**src/rtl/seq_divider32_pkg.sv**
```systemverilog
// Shared definitions for the sequential 32-bit divider: widths, iteration count and FSM states.
package seq_divider32_pkg;

  localparam int unsigned DIV_WIDTH = 32;
  localparam int unsigned DIV_ITERS = 32;
  localparam logic [31:0] INT_MIN   = 32'h8000_0000;

  typedef enum logic [2:0] {
    DIV_IDLE = 3'd0,
    DIV_PREP = 3'd1,
    DIV_ITER = 3'd2,
    DIV_FIX  = 3'd3,
    DIV_DONE = 3'd4
  } div_state_e;

endpackage

```
**src/rtl/seq_divider32_if.sv**
```systemverilog
// Request/result bundle between the MDU issue logic (master) and the divider (slave).
interface seq_divider32_if;

  logic                                  start;
  logic                                  is_signed;
  logic [seq_divider32_pkg::DIV_WIDTH-1:0] dividend;
  logic [seq_divider32_pkg::DIV_WIDTH-1:0] divisor;
  logic                                  busy;
  logic                                  done;
  logic [seq_divider32_pkg::DIV_WIDTH-1:0] quotient;
  logic [seq_divider32_pkg::DIV_WIDTH-1:0] remainder;
  logic                                  dz;
  logic                                  ovf;

  modport master (
    output start, is_signed, dividend, divisor,
    input  busy, done, quotient, remainder, dz, ovf
  );

  modport slave (
    input  start, is_signed, dividend, divisor,
    output busy, done, quotient, remainder, dz, ovf
  );

endinterface

```
**src/rtl/cla_addsub32.sv**
```systemverilog
// 32-bit carry-lookahead adder/subtractor (op=1: a-b, cf=1 means no borrow), 4-bit lookahead groups.
module cla_addsub32
  import seq_divider32_pkg::*;
(
  input  logic [31:0] i_a,
  input  logic [31:0] i_b,
  input  logic        i_op,
  output logic [31:0] o_sum,
  output logic        o_cf
);

  logic [31:0] w_bx;
  logic [31:0] w_g;
  logic [31:0] w_p;
  logic [32:0] w_c;
  logic        w_gg;
  logic        w_gp;

  always_comb begin
    w_bx = i_b ^ {32{i_op}};
    w_g  = i_a & w_bx;
    w_p  = i_a ^ w_bx;
    w_c  = '0;
    w_gg = 1'b0;
    w_gp = 1'b1;
    w_c[0] = i_op;
    for (int unsigned k = 0; k < 8; k++) begin
      w_gg = 1'b0;
      w_gp = 1'b1;
      for (int unsigned j = 0; j < 4; j++) begin
        w_gg = w_g[4*k+j] | (w_p[4*k+j] & w_gg);
        w_gp = w_gp & w_p[4*k+j];
      end
      for (int unsigned j = 0; j < 3; j++) begin
        w_c[4*k+j+1] = w_g[4*k+j] | (w_p[4*k+j] & w_c[4*k+j]);
      end
      // group carry-out comes straight from group generate/propagate
      w_c[4*k+4] = w_gg | (w_gp & w_c[4*k]);
    end
  end

  assign o_sum = w_p ^ w_c[31:0];
  assign o_cf  = w_c[32];

endmodule

```
**src/rtl/div_abs32.sv**
```systemverilog
// Conditional two's-complement negate; wraps, so INT_MIN maps to itself.
module div_abs32
  import seq_divider32_pkg::*;
(
  input  logic        i_en,
  input  logic [31:0] i_data,
  output logic [31:0] o_data
);

  assign o_data = i_en ? (~i_data + 32'd1) : i_data;

endmodule

```
**src/rtl/seq_divider32.sv**
```systemverilog
// Multi-cycle restoring divider (signed/unsigned); one CLA trial subtraction per iteration.
module seq_divider32
  import seq_divider32_pkg::*;
#(
  parameter int unsigned WIDTH = 32,
  parameter int unsigned CNT_W = 6
) (
  input  logic            clk,
  input  logic            rst,
  seq_divider32_if.slave  bus
);

  div_state_e       r_state, w_state_nxt;
  logic [CNT_W-1:0] r_cnt;
  logic [WIDTH-1:0] r_dvd, r_dvs, r_dvs_abs, r_q, r_rem_p, r_quot, r_rem;
  logic             r_signed, r_qneg, r_rneg;
  logic             r_busy, r_done, r_dz, r_ovf;

  logic             w_accept, w_dz_op, w_ovf_op;
  logic             w_dvd_neg, w_dvs_neg, w_cf, w_ge;
  logic [WIDTH-1:0] w_dvd_abs, w_dvs_abs, w_trial, w_quot_fix, w_rem_fix;
  logic [WIDTH:0]   w_rs;

  assign w_dz_op   = (r_dvs == '0);
  assign w_ovf_op  = r_signed & (r_dvd == INT_MIN) & (r_dvs == '1);
  assign w_dvd_neg = r_signed & r_dvd[WIDTH-1];
  assign w_dvs_neg = r_signed & r_dvs[WIDTH-1];

  // Stored remainder is always below the divisor, so only the shifted value needs bit 32.
  assign w_rs = {r_rem_p, r_q[WIDTH-1]};
  assign w_ge = w_rs[WIDTH] | w_cf;

  div_abs32 u_abs_dvd (.i_en(w_dvd_neg), .i_data(r_dvd),   .o_data(w_dvd_abs));
  div_abs32 u_abs_dvs (.i_en(w_dvs_neg), .i_data(r_dvs),   .o_data(w_dvs_abs));
  div_abs32 u_abs_q   (.i_en(r_qneg),    .i_data(r_q),     .o_data(w_quot_fix));
  div_abs32 u_abs_r   (.i_en(r_rneg),    .i_data(r_rem_p), .o_data(w_rem_fix));

  cla_addsub32 u_cla (
    .i_a   (w_rs[WIDTH-1:0]),
    .i_b   (r_dvs_abs),
    .i_op  (1'b1),
    .o_sum (w_trial),
    .o_cf  (w_cf)
  );

  always_comb begin
    w_state_nxt = r_state;
    w_accept    = 1'b0;
    unique case (r_state)
      DIV_IDLE: if (bus.start) begin
        w_accept    = 1'b1;
        w_state_nxt = DIV_PREP;
      end
      // zero divisor skips ITER but still passes through FIX so done lands two cycles after start
      DIV_PREP: w_state_nxt = w_dz_op ? DIV_FIX : DIV_ITER;
      DIV_ITER: if (r_cnt == CNT_W'(DIV_ITERS - 1)) w_state_nxt = DIV_FIX;
      DIV_FIX:  w_state_nxt = DIV_DONE;
      DIV_DONE: begin
        w_accept    = bus.start;
        w_state_nxt = bus.start ? DIV_PREP : DIV_IDLE;
      end
      default:  w_state_nxt = DIV_IDLE;
    endcase
  end

  always_ff @(posedge clk) begin
    if (rst) begin
      r_state   <= DIV_IDLE;
      r_cnt     <= '0;
      r_dvd     <= '0;
      r_dvs     <= '0;
      r_dvs_abs <= '0;
      r_q       <= '0;
      r_rem_p   <= '0;
      r_quot    <= '0;
      r_rem     <= '0;
      r_signed  <= 1'b0;
      r_qneg    <= 1'b0;
      r_rneg    <= 1'b0;
      r_busy    <= 1'b0;
      r_done    <= 1'b0;
      r_dz      <= 1'b0;
      r_ovf     <= 1'b0;
    end else begin
      r_state <= w_state_nxt;
      r_done  <= 1'b0;
      if (w_accept) begin
        r_dvd    <= bus.dividend;
        r_dvs    <= bus.divisor;
        r_signed <= bus.is_signed;
        r_busy   <= 1'b1;
        r_dz     <= 1'b0;
        r_ovf    <= 1'b0;
      end
      case (r_state)
        DIV_PREP: begin
          r_q       <= w_dvd_abs;
          r_dvs_abs <= w_dvs_abs;
          r_rem_p   <= '0;
          r_qneg    <= w_dvd_neg ^ w_dvs_neg;
          r_rneg    <= w_dvd_neg;
          r_cnt     <= '0;
        end
        DIV_ITER: begin
          r_cnt   <= r_cnt + CNT_W'(1);
          r_rem_p <= w_ge ? w_trial : w_rs[WIDTH-1:0];
          r_q     <= {r_q[WIDTH-2:0], w_ge};
        end
        DIV_FIX: begin
          r_busy <= 1'b0;
          r_done <= 1'b1;
          if (w_dz_op) begin
            r_quot <= '1;
            r_rem  <= r_dvd;
            r_dz   <= 1'b1;
          end else begin
            r_quot <= w_quot_fix;
            r_rem  <= w_rem_fix;
            r_ovf  <= w_ovf_op;
          end
        end
        default: ;
      endcase
    end
  end

  assign bus.busy      = r_busy;
  assign bus.done      = r_done;
  assign bus.quotient  = r_quot;
  assign bus.remainder = r_rem;
  assign bus.dz        = r_dz;
  assign bus.ovf       = r_ovf;

endmodule

```
**src/flat_wrapper.sv**
```systemverilog
// flat-port wrapper written by rule: the top's interface ports become plain ports
module seq_divider32_flat import seq_divider32_pkg::*;
#(
  parameter int unsigned WIDTH = 32,
  parameter int unsigned CNT_W = 6
)
  (clk, rst, bus_start, bus_is_signed, bus_dividend, bus_divisor, bus_busy, bus_done, bus_quotient, bus_remainder, bus_dz, bus_ovf);
  seq_divider32_if bus_i ();
  input  logic clk;
  input  logic rst;
  input wire logic [$bits(bus_i.start)-1:0] bus_start;
  input wire logic [$bits(bus_i.is_signed)-1:0] bus_is_signed;
  input wire logic [$bits(bus_i.dividend)-1:0] bus_dividend;
  input wire logic [$bits(bus_i.divisor)-1:0] bus_divisor;
  output wire logic [$bits(bus_i.busy)-1:0] bus_busy;
  output wire logic [$bits(bus_i.done)-1:0] bus_done;
  output wire logic [$bits(bus_i.quotient)-1:0] bus_quotient;
  output wire logic [$bits(bus_i.remainder)-1:0] bus_remainder;
  output wire logic [$bits(bus_i.dz)-1:0] bus_dz;
  output wire logic [$bits(bus_i.ovf)-1:0] bus_ovf;
  assign bus_i.start = bus_start;
  assign bus_i.is_signed = bus_is_signed;
  assign bus_i.dividend = bus_dividend;
  assign bus_i.divisor = bus_divisor;
  assign bus_busy = bus_i.busy;
  assign bus_done = bus_i.done;
  assign bus_quotient = bus_i.quotient;
  assign bus_remainder = bus_i.remainder;
  assign bus_dz = bus_i.dz;
  assign bus_ovf = bus_i.ovf;
  seq_divider32 #(.WIDTH(WIDTH), .CNT_W(CNT_W)) u_core (.clk(clk), .rst(rst), .bus(bus_i));
endmodule
```
**config.mk**
```make
export PLATFORM = ihp-sg13g2
export DESIGN_NAME = seq_divider32_flat
export DESIGN_NICKNAME = d
export VERILOG_FILES = /design/src/rtl/seq_divider32_pkg.sv /design/src/rtl/seq_divider32_if.sv /design/src/rtl/cla_addsub32.sv /design/src/rtl/div_abs32.sv /design/src/rtl/seq_divider32.sv /design/src/flat_wrapper.sv
export SDC_FILE = /design/constraint.sdc
export NUM_CORES = 1
export LEC_CHECK = 0
export BUFFER_PORTS_ARGS = -buffer_cell sg13g2_buf_2
export CAP_MARGIN = 20
export CORE_AREA = 20 20 248 251
export CTS_CLUSTER_SIZE = 4
export DETAILED_ROUTE_END_ITERATION = 16
export DIE_AREA = 0 0 268 271
export GPL_TIMING_DRIVEN = 0
export PLACE_DENSITY = 0.75
export SETUP_SLACK_MARGIN = 0.02
export SLEW_MARGIN = 20
export SYNTH_ARGS = -nofsm -noshare
export SYNTH_HDL_FRONTEND = slang
export SYNTH_SLANG_ARGS = --single-unit
```
**constraint.sdc**
```tcl
create_clock -name clk -period 3 [get_ports clk]
set_input_delay 0.75 -clock clk [delete_from_list [all_inputs] [get_ports clk]]
set_output_delay 0.75 -clock clk [all_outputs]
set_load 0.02 [all_outputs]
```
==> metrics.txt, run 1 <==
NetSw around 2.9 mW; Seq/Total Area, Yosys ~41%; arrival time of the worst setup path around 3100 ps; setup repair after global routing missed its margin no; #FFs+latches synth between 200 and 250; Critical Path Sink u_core.bus.remainder[25]$_SDFFE_PP0P_; share of cells above drive strength 1 10.44%; total clock sinks between 200 and 250; Final Hold Fails 0; measured slew at the worst slew-check pin 393.7 ps; combinational power share 18.4%; wire length after detailed routing between 70 and 80 mm; worst min path class register to register; post-CTS setup buffer count 0; Synth Warn # 1; Sequential Power Share 38.2%; areal power density over the cells 340.1 nW/um^2; Starting Density a little over half; Setup-failing EPs final 0; final total negative setup slack 0 ps; fin. max-slew vios 0; mux contribution to synthesized area less than 1%; width of the chip roughly 270 microns; Finished Cell Area between 30,000 and 40,000 sq um; portion of synthesized cell area occupied by the leading cell type 41.50%; final period demand of the worst path 2803 ps; net count of the finished layout 2,690; pre-CTS setup slack approximately 130 ps; post-synthesis cell type with the largest combined area sg13g2_dfrbpq_1; post-detail-place hpwl just under 60 mm; count of antenna-violating nets left after detailed routing 0; Fin Clk Skew between 10 and 15 ps; netlist area before placement 28,340 sq um; post-place instance area between 30,000 and 40,000 sq um; FF-to-FF setup slack 200 ps; xor/xnor share of the synthesized area 9.017%; worst-skew pair later-pin latency between 300 and 400 ps; least setup slack across all paths after layout between 150 and 200 ps; max-cap violation count 0; failing checks fanout limit; via count of the first global-routing pass approximately 15k; cell types with the largest area share after synthesis sg13g2_dfrbpq_1 41%, sg13g2_nand2_1 7.0%, sg13g2_a21oi_1 6.4%; crit path capture type register; max_slew headroom 84.30%; Avg Synthesized Cell Area between 10 and 15 sq um; share of the core filled with cells in the final layout between 60% and 70%; number of buffers inserted by port buffering 134; synth-to-layout area growth 26.38%; Die Span Y 271 microns; global placement routability congestion 0.5359; worst ir drop on vdd about 0.0082 V; standard-cell row count 60; simple-gate share of the synthesized area between 20% and 30%; clock tree from TritonCTS done; Bufs on Longest Clock Path 3; Iteration-0 DRC Markers 1,139; Antenna Cells 0; worst setup path category register to register; worst-path maximum fanout 8; source of the critical timing path u_core.r_dvs[0]$_SDFFE_PP0P_; clock input transition at the sequential cells of the worst setup and hold paths around 20 ps; overflow left after global routing 0; share of power burned in the clock network a little over two fifths; post-synthesis compound-gate area fraction 14.94%; clock buffers created by TritonCTS 77; buffer cell driving the clock tree root sg13g2_buf_8; largest net degree at the start of global routing 17; critical register-to-register path startpoint u_core.r_dvs[0]$_SDFFE_PP0P_; switching share of power a little under a quarter; number of detailed-routing iterations run before antenna repair 5; number of instances in the synthesized netlist approximately 2k; WL/cell approximately 28 microns; total global routing track utilization about an eighth; die area roughly 73,000 sq um; drc violations 0; detailed-route vias per instance ~6.0; total core area slightly above 50,000 sq um; required time reported for the critical path endpoint roughly 3300 ps; Unique masters post-synth 32; highest achievable clock rate ~360 MHz; max-fanout violation count 1; CP startpoint kind register; number of vias in the routed layout 15.79k; H-tree depth 4; I/O Pins approximately 140; antenna violations before repair 0; hold slack final 286.7 ps; outcome finished, violations left; num tapcells 0; number of cells on the worst reg-to-reg path 19; final critical-path share of the clock period between 90% and 100%; P_int 9.314 mW; combinational family with the most area after synthesis simple AND/OR/NAND/NOR gates; leakage dissipation ~1200 nW; Worst R2R End u_core.bus.remainder[25]$_SDFFE_PP0P_; first-pass GRT wire length roughly 110 mm
==> through the flow <==
stage                     total power, mW  instances
after detailed placement            6.836       2542
after global placement              6.685       2424
after floorplan                     6.203       2290
after global routing                12.53       2624
final                               12.18       2624
after CTS                           12.12       2623
==> worst max-delay path, stage by stage (launching register included) <==
cell	delay, ps
sg13g2_dfrbpq_1	160
sg13g2_buf_4	90
sg13g2_nor4_2	220
sg13g2_and4_1	210
sg13g2_buf_2	90
sg13g2_nand4_1	110
sg13g2_buf_2	120
sg13g2_nor4_2	160
sg13g2_nand3b_1	120
sg13g2_buf_2	130
sg13g2_or3_1	150
sg13g2_buf_2	100
sg13g2_nor4_2	90
sg13g2_buf_4	170
sg13g2_buf_8	90
sg13g2_buf_2	150
sg13g2_buf_4	140
sg13g2_buf_1	170
sg13g2_nor2_1	110
sg13g2_o21ai_1	100
==> flip-flops by register name, summed over array words and instances (netlist names) <==
register / count
u_core.r_q: 32
u_core.bus.busy: 1
u_core.r_dvd: 32
u_core.r_rneg: 1
u_core.r_rem_p: 32
u_core.bus.ovf: 1
u_core.r_dvs: 32
u_core.bus.remainder: 32
u_core.bus.dz: 1
u_core.r_dvs_abs: 32
u_core.r_qneg: 1
u_core.bus.done: 1
u_core.bus.quotient: 32
u_core.r_cnt: 6
u_core.r_signed: 1
u_core.r_state: 3
==> power by group through the flow <==
stage	clock, mW	sequential [mW]	combinational [mW]
2_1_floorplan	0	4.67	1.53
4_1_cts	5.29	4.65	2.18
3_3_place_gp	0	4.67	2.02
6_report	5.29	4.65	2.24
5_1_grt	5.44	4.66	2.43
3_5_place_dp	0	4.67	2.16
==> Yosys cell counts <==
cell type and count:
sg13g2_buf_8 3, sg13g2_inv_1 53, sg13g2_or4_1 16, sg13g2_buf_1 240, sg13g2_or2_1 22, sg13g2_and4_1 2, sg13g2_nand3_1 37, sg13g2_nor3_1 72
sg13g2_nand2_1 274, sg13g2_nor4_2 7, sg13g2_o21ai_1 157, sg13g2_nor4_1 16, sg13g2_nand4_1 25, sg13g2_nand2b_1 42, sg13g2_a221oi_1 16, sg13g2_nand3b_1 10
sg13g2_nor2_1 250, sg13g2_a22oi_1 60, sg13g2_or3_1 12, sg13g2_and3_1 5, sg13g2_xnor2_1 119, sg13g2_tiehi 1, sg13g2_a21oi_1 201, sg13g2_xor2_1 57
sg13g2_nor2b_1 35, sg13g2_buf_4 15, sg13g2_mux2_1 6, sg13g2_a21o_1 8, sg13g2_buf_2 29, sg13g2_dfrbpq_1 240, sg13g2_nor3_2 1, sg13g2_and2_1 20
==> metal layers <==
layer | part of all wire [%] | wire [microns] | track usage, %
Metal2 | 47 | 35280 | 31.89
Metal3 | 45 | 33470 | 21.46
Metal4 | 7.5 | 5597 | 1.236
Metal5 | 0.18 | 133 | 0
==> cells in the final DEF, fill, tap and decap left out, drive strengths merged, types with 8 or more instances in the layout <==
master | synthesis | final
nand3b | 10 | 10
xor2 | 57 | 57
nor3 | 73 | 73
or4 | 16 | 16
nand3 | 37 | 37
nand2 | 274 | 274
and2 | 20 | 20
nand2b | 42 | 42
or3 | 12 | 12
nor2b | 35 | 35
a21oi | 201 | 201
or2 | 22 | 22
a221oi | 16 | 16
nand4 | 25 | 25
xnor2 | 119 | 119
o21ai | 157 | 157
buf | 287 | 621
dfrbpq | 240 | 240
nor2 | 250 | 250
inv | 53 | 53
nor4 | 23 | 23
a22oi | 60 | 60
a21o | 8 | 8
tiehi | 1 | 240
==> cell type report <==
type | instances | area [sq um]
Fill cell | 2485 | 15790
Multi-Input combinational cell | 1470 | 13990
Sequential cell | 240 | 11760
Clock buffer | 81 | 3652
Buffer | 287 | 2293
Timing Repair Buffer | 253 | 2087
Tie cell | 240 | 1742
Inverter | 53 | 288.5
==> timing repair <==
action,4_1_cts,5_1_grt
hold buffers,0,0
gates resized for setup,0,4
endpoints found under the setup margin,0,16
hold endpoints to repair,0,0
==> how the worst min path moves through the flow <==
stage                                                startpoint                               endpoint  cells past startpoint
after floorplan                    u_core.r_dvd[8]$_SDFFE_PP0P_           u_core.r_dvd[8]$_SDFFE_PP0P_                      2
after global placement    u_core.bus.remainder[23]$_SDFFE_PP0P_  u_core.bus.remainder[23]$_SDFFE_PP0P_                      2
after detailed placement  u_core.bus.remainder[19]$_SDFFE_PP0P_  u_core.bus.remainder[19]$_SDFFE_PP0P_                      2
after CTS                 u_core.bus.remainder[19]$_SDFFE_PP0P_  u_core.bus.remainder[19]$_SDFFE_PP0P_                      2
after global routing      u_core.bus.remainder[30]$_SDFFE_PP0P_  u_core.bus.remainder[30]$_SDFFE_PP0P_                      2
final                     u_core.bus.remainder[19]$_SDFFE_PP0P_  u_core.bus.remainder[19]$_SDFFE_PP0P_                      2
==> cell families after synthesis <==
| family | after synthesis |
|---|---|
| buf+inv | 340 |
| flops | 240 |
| xor+xnor | 176 |
| compound gates | 442 |
| simple gates | 846 |
| other cells | 1 |
| mux | 6 |
(Power assumes the default switching activity.)
==> run 2, diff against run 1 <==
--- a/config.mk
+++ b/config.mk
@@ -7,10 +7,10 @@
 export LEC_CHECK = 0
 export BUFFER_PORTS_ARGS = -buffer_cell sg13g2_buf_2
 export CAP_MARGIN = 20
-export CORE_AREA = 20 20 248 251
+export CORE_AREA = 22 22 250 253
 export CTS_CLUSTER_SIZE = 4
 export DETAILED_ROUTE_END_ITERATION = 16
-export DIE_AREA = 0 0 268 271
+export DIE_AREA = 0 0 272 275
 export GPL_TIMING_DRIVEN = 0
 export PLACE_DENSITY = 0.75
 export SETUP_SLACK_MARGIN = 0.02
==> run 2 against run 1 <==
The flow still finishes with violations (fanout limit); non-clock buffer count stayed put; worst setup slack worse by 2.3 ps; register-to-register slack hardly changed; critical path type unchanged; critical endpoint is now u_core.bus.remainder[31]$_SDFFE_PP0P_; largest cell class unchanged; largest power group unchanged.
==> metrics.txt, run 2 (synthesized netlist as in run 1, its figures left out) <==
clock input transition at the sequential cells of the worst setup and hold paths ~20 ps; standard-cell row count 60; outcome finished, violations left; buffer cell driving the clock tree root sg13g2_buf_8; measured slew at the worst slew-check pin 452.8 ps; drc violations 0; largest net degree at the start of global routing 17; first-pass GRT wire length between 100 and 150 mm; total power roughly 12 mW; Iteration-0 DRC Markers about 930; number of placed cells counting well taps roughly 2.5k; setup repair after global routing missed its margin no; least setup slack across all paths after layout roughly 190 ps; total global routing track utilization between 10% and 20%; largest stage delay on the critical path ~200 ps; critical path's most frequent cell sg13g2_buf_2; number of buffers inserted by port buffering between 100 and 150; Fin Clk Skew about 16 ps; worst min path class register to register; cell-by-cell trace of the critical path buf_4 > nor4_2 > and4_1 > buf_2 > nand4_1 > buf_2 > nor4_2 > nand3b_1 > buf_2 > or3_1 > buf_2 > nor4_2 > buf_4 > buf_8 > buf_2 > buf_4 > buf_1 > nor2_1 > o21ai_1; highest achievable clock rate roughly 360 MHz; Antenna Cells 0; via count of the first global-routing pass 15.54k; overflow left after global routing 0; commonest non-fill, non-tap cells in the layout 356 x sg13g2_buf_1, 274 x sg13g2_nand2_1, 250 x sg13g2_nor2_1; synth-to-layout area growth 26.37%; CP startpoint kind register; crit path max-delay cell type sg13g2_nor4_2; share of cells above drive strength 1 10.40%; H-tree depth 4; fin. max-slew vios 0; Final Hold Fails 0; clock tree from TritonCTS done; arrival time of the worst setup path 3070 ps; number of detailed-routing iterations run before antenna repair 5; Starting Density between 50% and 60%; worst-path maximum fanout 8; net count of the finished layout between 2k and 3k; Setup-failing EPs final 0; antenna violations before repair 0; Cell Count, Final, Fillers Out 2,624; clock buffers created by TritonCTS 77; Bufs on Longest Clock Path 3; I/O Pins 136; failing checks fanout limit; post-detail-place hpwl between 50 and 60 mm; max-cap violation count 0; final total negative setup slack 0 ps; required time reported for the critical path endpoint 3260 ps; worst-skew pair later-pin latency around 400 ps; areal power density over the cells about 340 nW/um^2; worst ir drop on vdd around 0.010 V; worst setup path category register to register; post-CTS setup buffer count 0; crit path capture type register; WL/cell 28.11 microns; max_slew headroom around 80%; num tapcells 0; global placement routability congestion around 0.54; final critical-path share of the clock period 93.51%; detailed-route vias per instance 5.952; leakage dissipation between 1000 and 1500 nW; Die Span Y about 280 microns; total core area 51,600 sq um; total clock sinks between 200 and 250; width of the chip 272 microns; final period demand of the worst path around 2800 ps; max-fanout violation count 1; die area 74,800 sq um; wire length after detailed routing approximately 74 mm; commonest non-fill, non-tap cell in the layout sg13g2_buf_1; FF-to-FF setup slack about 190 ps; number of vias in the routed layout approximately 16k; count of antenna-violating nets left after detailed routing 0; pre-CTS setup slack 155.3 ps
-- run 2: cell types whose count changed in the layout (fill, tap and decap cells not counted) --
cell,before,now
sg13g2_buf_1,355,356
sg13g2_buf_2,167,166
-- run 2: path summary, 6_finish.rpt --
kind,endpoint,cells after the start,from
worst min-delay path,u_core.bus.remainder[19]$_SDFFE_PP0P_,2,u_core.bus.remainder[19]$_SDFFE_PP0P_
worst max-delay path,u_core.bus.remainder[31]$_SDFFE_PP0P_,19,u_core.r_dvs[0]$_SDFFE_PP0P_
worst max register to register,u_core.bus.remainder[31]$_SDFFE_PP0P_,19,u_core.r_dvs[0]$_SDFFE_PP0P_
worst min register to register,u_core.bus.remainder[19]$_SDFFE_PP0P_,2,u_core.bus.remainder[19]$_SDFFE_PP0P_
-- run 2: critical path: cells and delay by family, from the launching register on --
family                 cells  cell delay [ps]
buffers and inverters     10             1230
AND/OR/NAND/NOR            8             1180
flip-flops                 1              170
AO/OA/AOI/OAI              1              110
-- run 2: metrics by stage --
stage	area [sq um]	utilization (%)	hold WS, ps
2_1_floorplan	30070	-	277.6
3_3_place_gp	31290	60.63	279.4
3_5_place_dp	32130	62.28	285.9
4_1_cts	35790	69.35	296.4
5_1_grt	35810	69.39	311.1
6_report	35810	69.39	293.6
-- run 2: area by class of cell --
cell class	instances	area, sq um
Fill cell	2540	15790
Multi-Input combinational cell	1470	13990
Sequential cell	240	11760
Clock buffer	81	3652
Buffer	287	2293
Timing Repair Buffer	253	2085
Tie cell	240	1742
Inverter	53	288.5
-- run 2: layer usage --
layer   vias to the layer above  global-route usage [%]  wire length (microns)
Metal1                     7853                       -                      -
Metal2                     7034                   30.22                  34370
Metal3                      722                   21.13                  33550
Metal4                       10                   1.252                   5777
Metal5                        -                       0                     61
-- run 2: power breakdown --
group	internal, mW	switching, mW
sequential	4.60	0.0492
combinational	0.835	1.38
clock	3.88	1.40
-- run 2: timing repair --
item                                    CTS  global route
endpoints found under the setup margin    0            12
resized for setup                         0             3
hold buffers                              0             0
==> run 3, diff against run 2 <==
==> constraint.sdc (replaced) <==
create_clock -name clk -period 2.83 [get_ports clk]
set_input_delay 0.7075 -clock clk [delete_from_list [all_inputs] [get_ports clk]]
set_output_delay 0.7075 -clock clk [all_outputs]
set_load 0.02 [all_outputs]
==> run 3 against run 2 <==
The flow still finishes with violations (fanout limit); die area did not move; cell count rose by 0.30%; worst setup slack got worse by 65 ps; power rose by 6.1%.
==> metrics.txt, run 3 (synthesized netlist as in run 1, its figures left out) <==
number of detailed-routing iterations run before antenna repair 5; wire length after detailed routing 74.10 mm; worst ir drop on vdd around 0.011 V; Finished Cell Area 35,930 sq um; combinational power share between 10% and 20%; clock input transition at the sequential cells of the worst setup and hold paths about 20 ps; Metal2 Usage GRT between 30 and 40%; total global routing track utilization about an eighth; CP startpoint kind register; Most Crowded Layer GR Metal2; Cell Count, Final, Fillers Out approximately 2.6k; standard-cell row count 60; final critical-path share of the clock period approximately 95%; global placement routability congestion between 0.5 and 0.6; number of cells on the worst reg-to-reg path 19; via count of the first global-routing pass 15.54k; Sequential Power Share between 30% and 40%; final period demand of the worst path between 2000 and 3000 ps; total core area just over 50,000 sq um; combined area of the multi-input logic cells approximately 14,000 sq um; required time reported for the critical path endpoint 3100 ps; cell-by-cell trace of the critical path buf_4 > nor4_2 > and4_1 > buf_2 > nand4_1 > buf_2 > nor4_2 > nand3b_1 > buf_2 > or3_1 > buf_2 > nor4_2 > buf_8 > buf_8 > buf_4 > buf_4 > buf_1 > nor3_1 > nor2_1; largest stage delay on the critical path ~200 ps; switching share of power about a quarter; number of placed cells counting well taps ~2.5k; share of power burned in the clock network a little over two fifths; total power around 13 mW; setup repair after global routing missed its margin yes; post-detail-place hpwl between 50 and 60 mm; num tapcells 0; P_int approximately 9.9 mW; number of vias in the routed layout ~16k; Starting Density a little over half; fin. max-slew vios 0; clock tree from TritonCTS done; NetSw 2.995 mW; Fin Clk Skew around 16 ps; leakage dissipation around 1200 nW; area taken by flip-flops and latches 11,760 sq um; post-place instance area around 32,000 sq um; antenna violations before repair 0; detailed-route vias per instance 5.953; worst min path class register to register; buffer cell driving the clock tree root sg13g2_buf_8; pre-CTS setup slack -14.71 ps; least setup slack across all paths after layout approximately 130 ps; drc violations 0; net count of the finished layout between 2k and 3k; outcome finished, violations left; commonest non-fill, non-tap cells in the layout 357 x sg13g2_buf_1, 274 x sg13g2_nand2_1, 250 x sg13g2_nor2_1; Antenna Cells 0; highest achievable clock rate 370.3 MHz; commonest non-fill, non-tap cell in the layout sg13g2_buf_1; width of the chip roughly 270 microns; max-fanout violation count 1; crit path capture type register; worst hold path depth 2; first-pass GRT wire length ~110 mm; synth-to-layout area growth 26.78%; worst setup path category register to register; final total negative setup slack 0 ps; largest net degree at the start of global routing 17; Bufs on Longest Clock Path 3; I/O Pins approximately 140; Die Span Y 275 microns; H-tree depth 4; clock buffers created by TritonCTS 77; filler cell count 2,528; measured slew at the worst slew-check pin around 410 ps; areal power density over the cells between 300 and 400 nW/um^2; Final Hold Fails 0; crit path max-delay cell type sg13g2_nor4_2; die area roughly 75,000 sq um; arrival time of the worst setup path between 2000 and 3000 ps; overflow left after global routing 0; max_slew headroom 83.49%; Iteration-0 DRC Markers between 1k and 1.5k; Metal4 track utilization from global routing about 1.3%; failing checks fanout limit; Metal3 track utilization from global routing between 20% and 30%; WL/cell approximately 28 microns; critical path's most frequent cell sg13g2_buf_2; share of cells above drive strength 1 between 10% and 20%; number of buffers inserted by port buffering 134; total clock sinks 240; Setup-failing EPs final 0; worst-path maximum fanout 8; worst-skew pair later-pin latency approximately 390 ps; max-cap violation count 0; count of antenna-violating nets left after detailed routing 0
==> run 3: through the flow <==
stage               hold WS [ps]  utilization (%)
global route               311.1            69.62
global placement           279.4            60.63
CTS                        296.4            69.36
finish                     295.0            69.62
detailed placement         285.9            62.28
floorplan                  277.6                -
==> run 3: path summary, 6_finish.rpt <==
check / from / to / slack, ps
worst max-delay path: u_core.r_dvs[0]$_SDFFE_PP0P_ / u_core.bus.quotient[23]$_SDFFE_PP0P_ / 130
worst min-delay path: u_core.bus.remainder[19]$_SDFFE_PP0P_ / u_core.bus.remainder[19]$_SDFFE_PP0P_ / 300
worst max register to register: u_core.r_dvs[0]$_SDFFE_PP0P_ / u_core.bus.quotient[23]$_SDFFE_PP0P_ / 130
worst min register to register: u_core.bus.remainder[19]$_SDFFE_PP0P_ / u_core.bus.remainder[19]$_SDFFE_PP0P_ / 300
==> run 3: power by group through the flow <==
stage	Sequential, mW	Clock [mW]	Combinational (mW)
6_report	4.93	5.59	2.36
4_1_cts	4.93	5.59	2.29
2_1_floorplan	4.95	0	1.63
5_1_grt	4.94	5.75	2.58
3_3_place_gp	4.95	0	2.13
3_5_place_dp	4.95	0	2.27
==> run 3: layer usage <==
metal	up-vias	routed length, microns
Metal3	688	33630
Metal2	7102	35120
Metal5	-	83
Metal4	10	5263
Metal1	7868	-
==> run 3: worst max-delay path, delay by kind of cell, from the launching register on <==
family | cells | cell delay [ps]
DFF | 1 | 170
buffers and inverters | 10 | 1120
and+or+nand+nor | 9 | 1320
==> run 3: timing repair <==
item	CTS	global route
resized for setup	2	14
pin swaps	0	4
setup buffers	0	9
hold buffers	0	0
endpoints found under the hold margin	0	0
endpoints found under the setup margin	5	30
==> run 3: area by class of cell <==
cell class              count  share of cell area, %
multi-input cells        1470                  39.00
flip-flops and latches    240                  32.73
clock buffers              81                  10.17
plain buffers             286                  6.389
repair buffers            262                  6.066
tie cells                 240                  4.848
inverters                  53                 0.8030
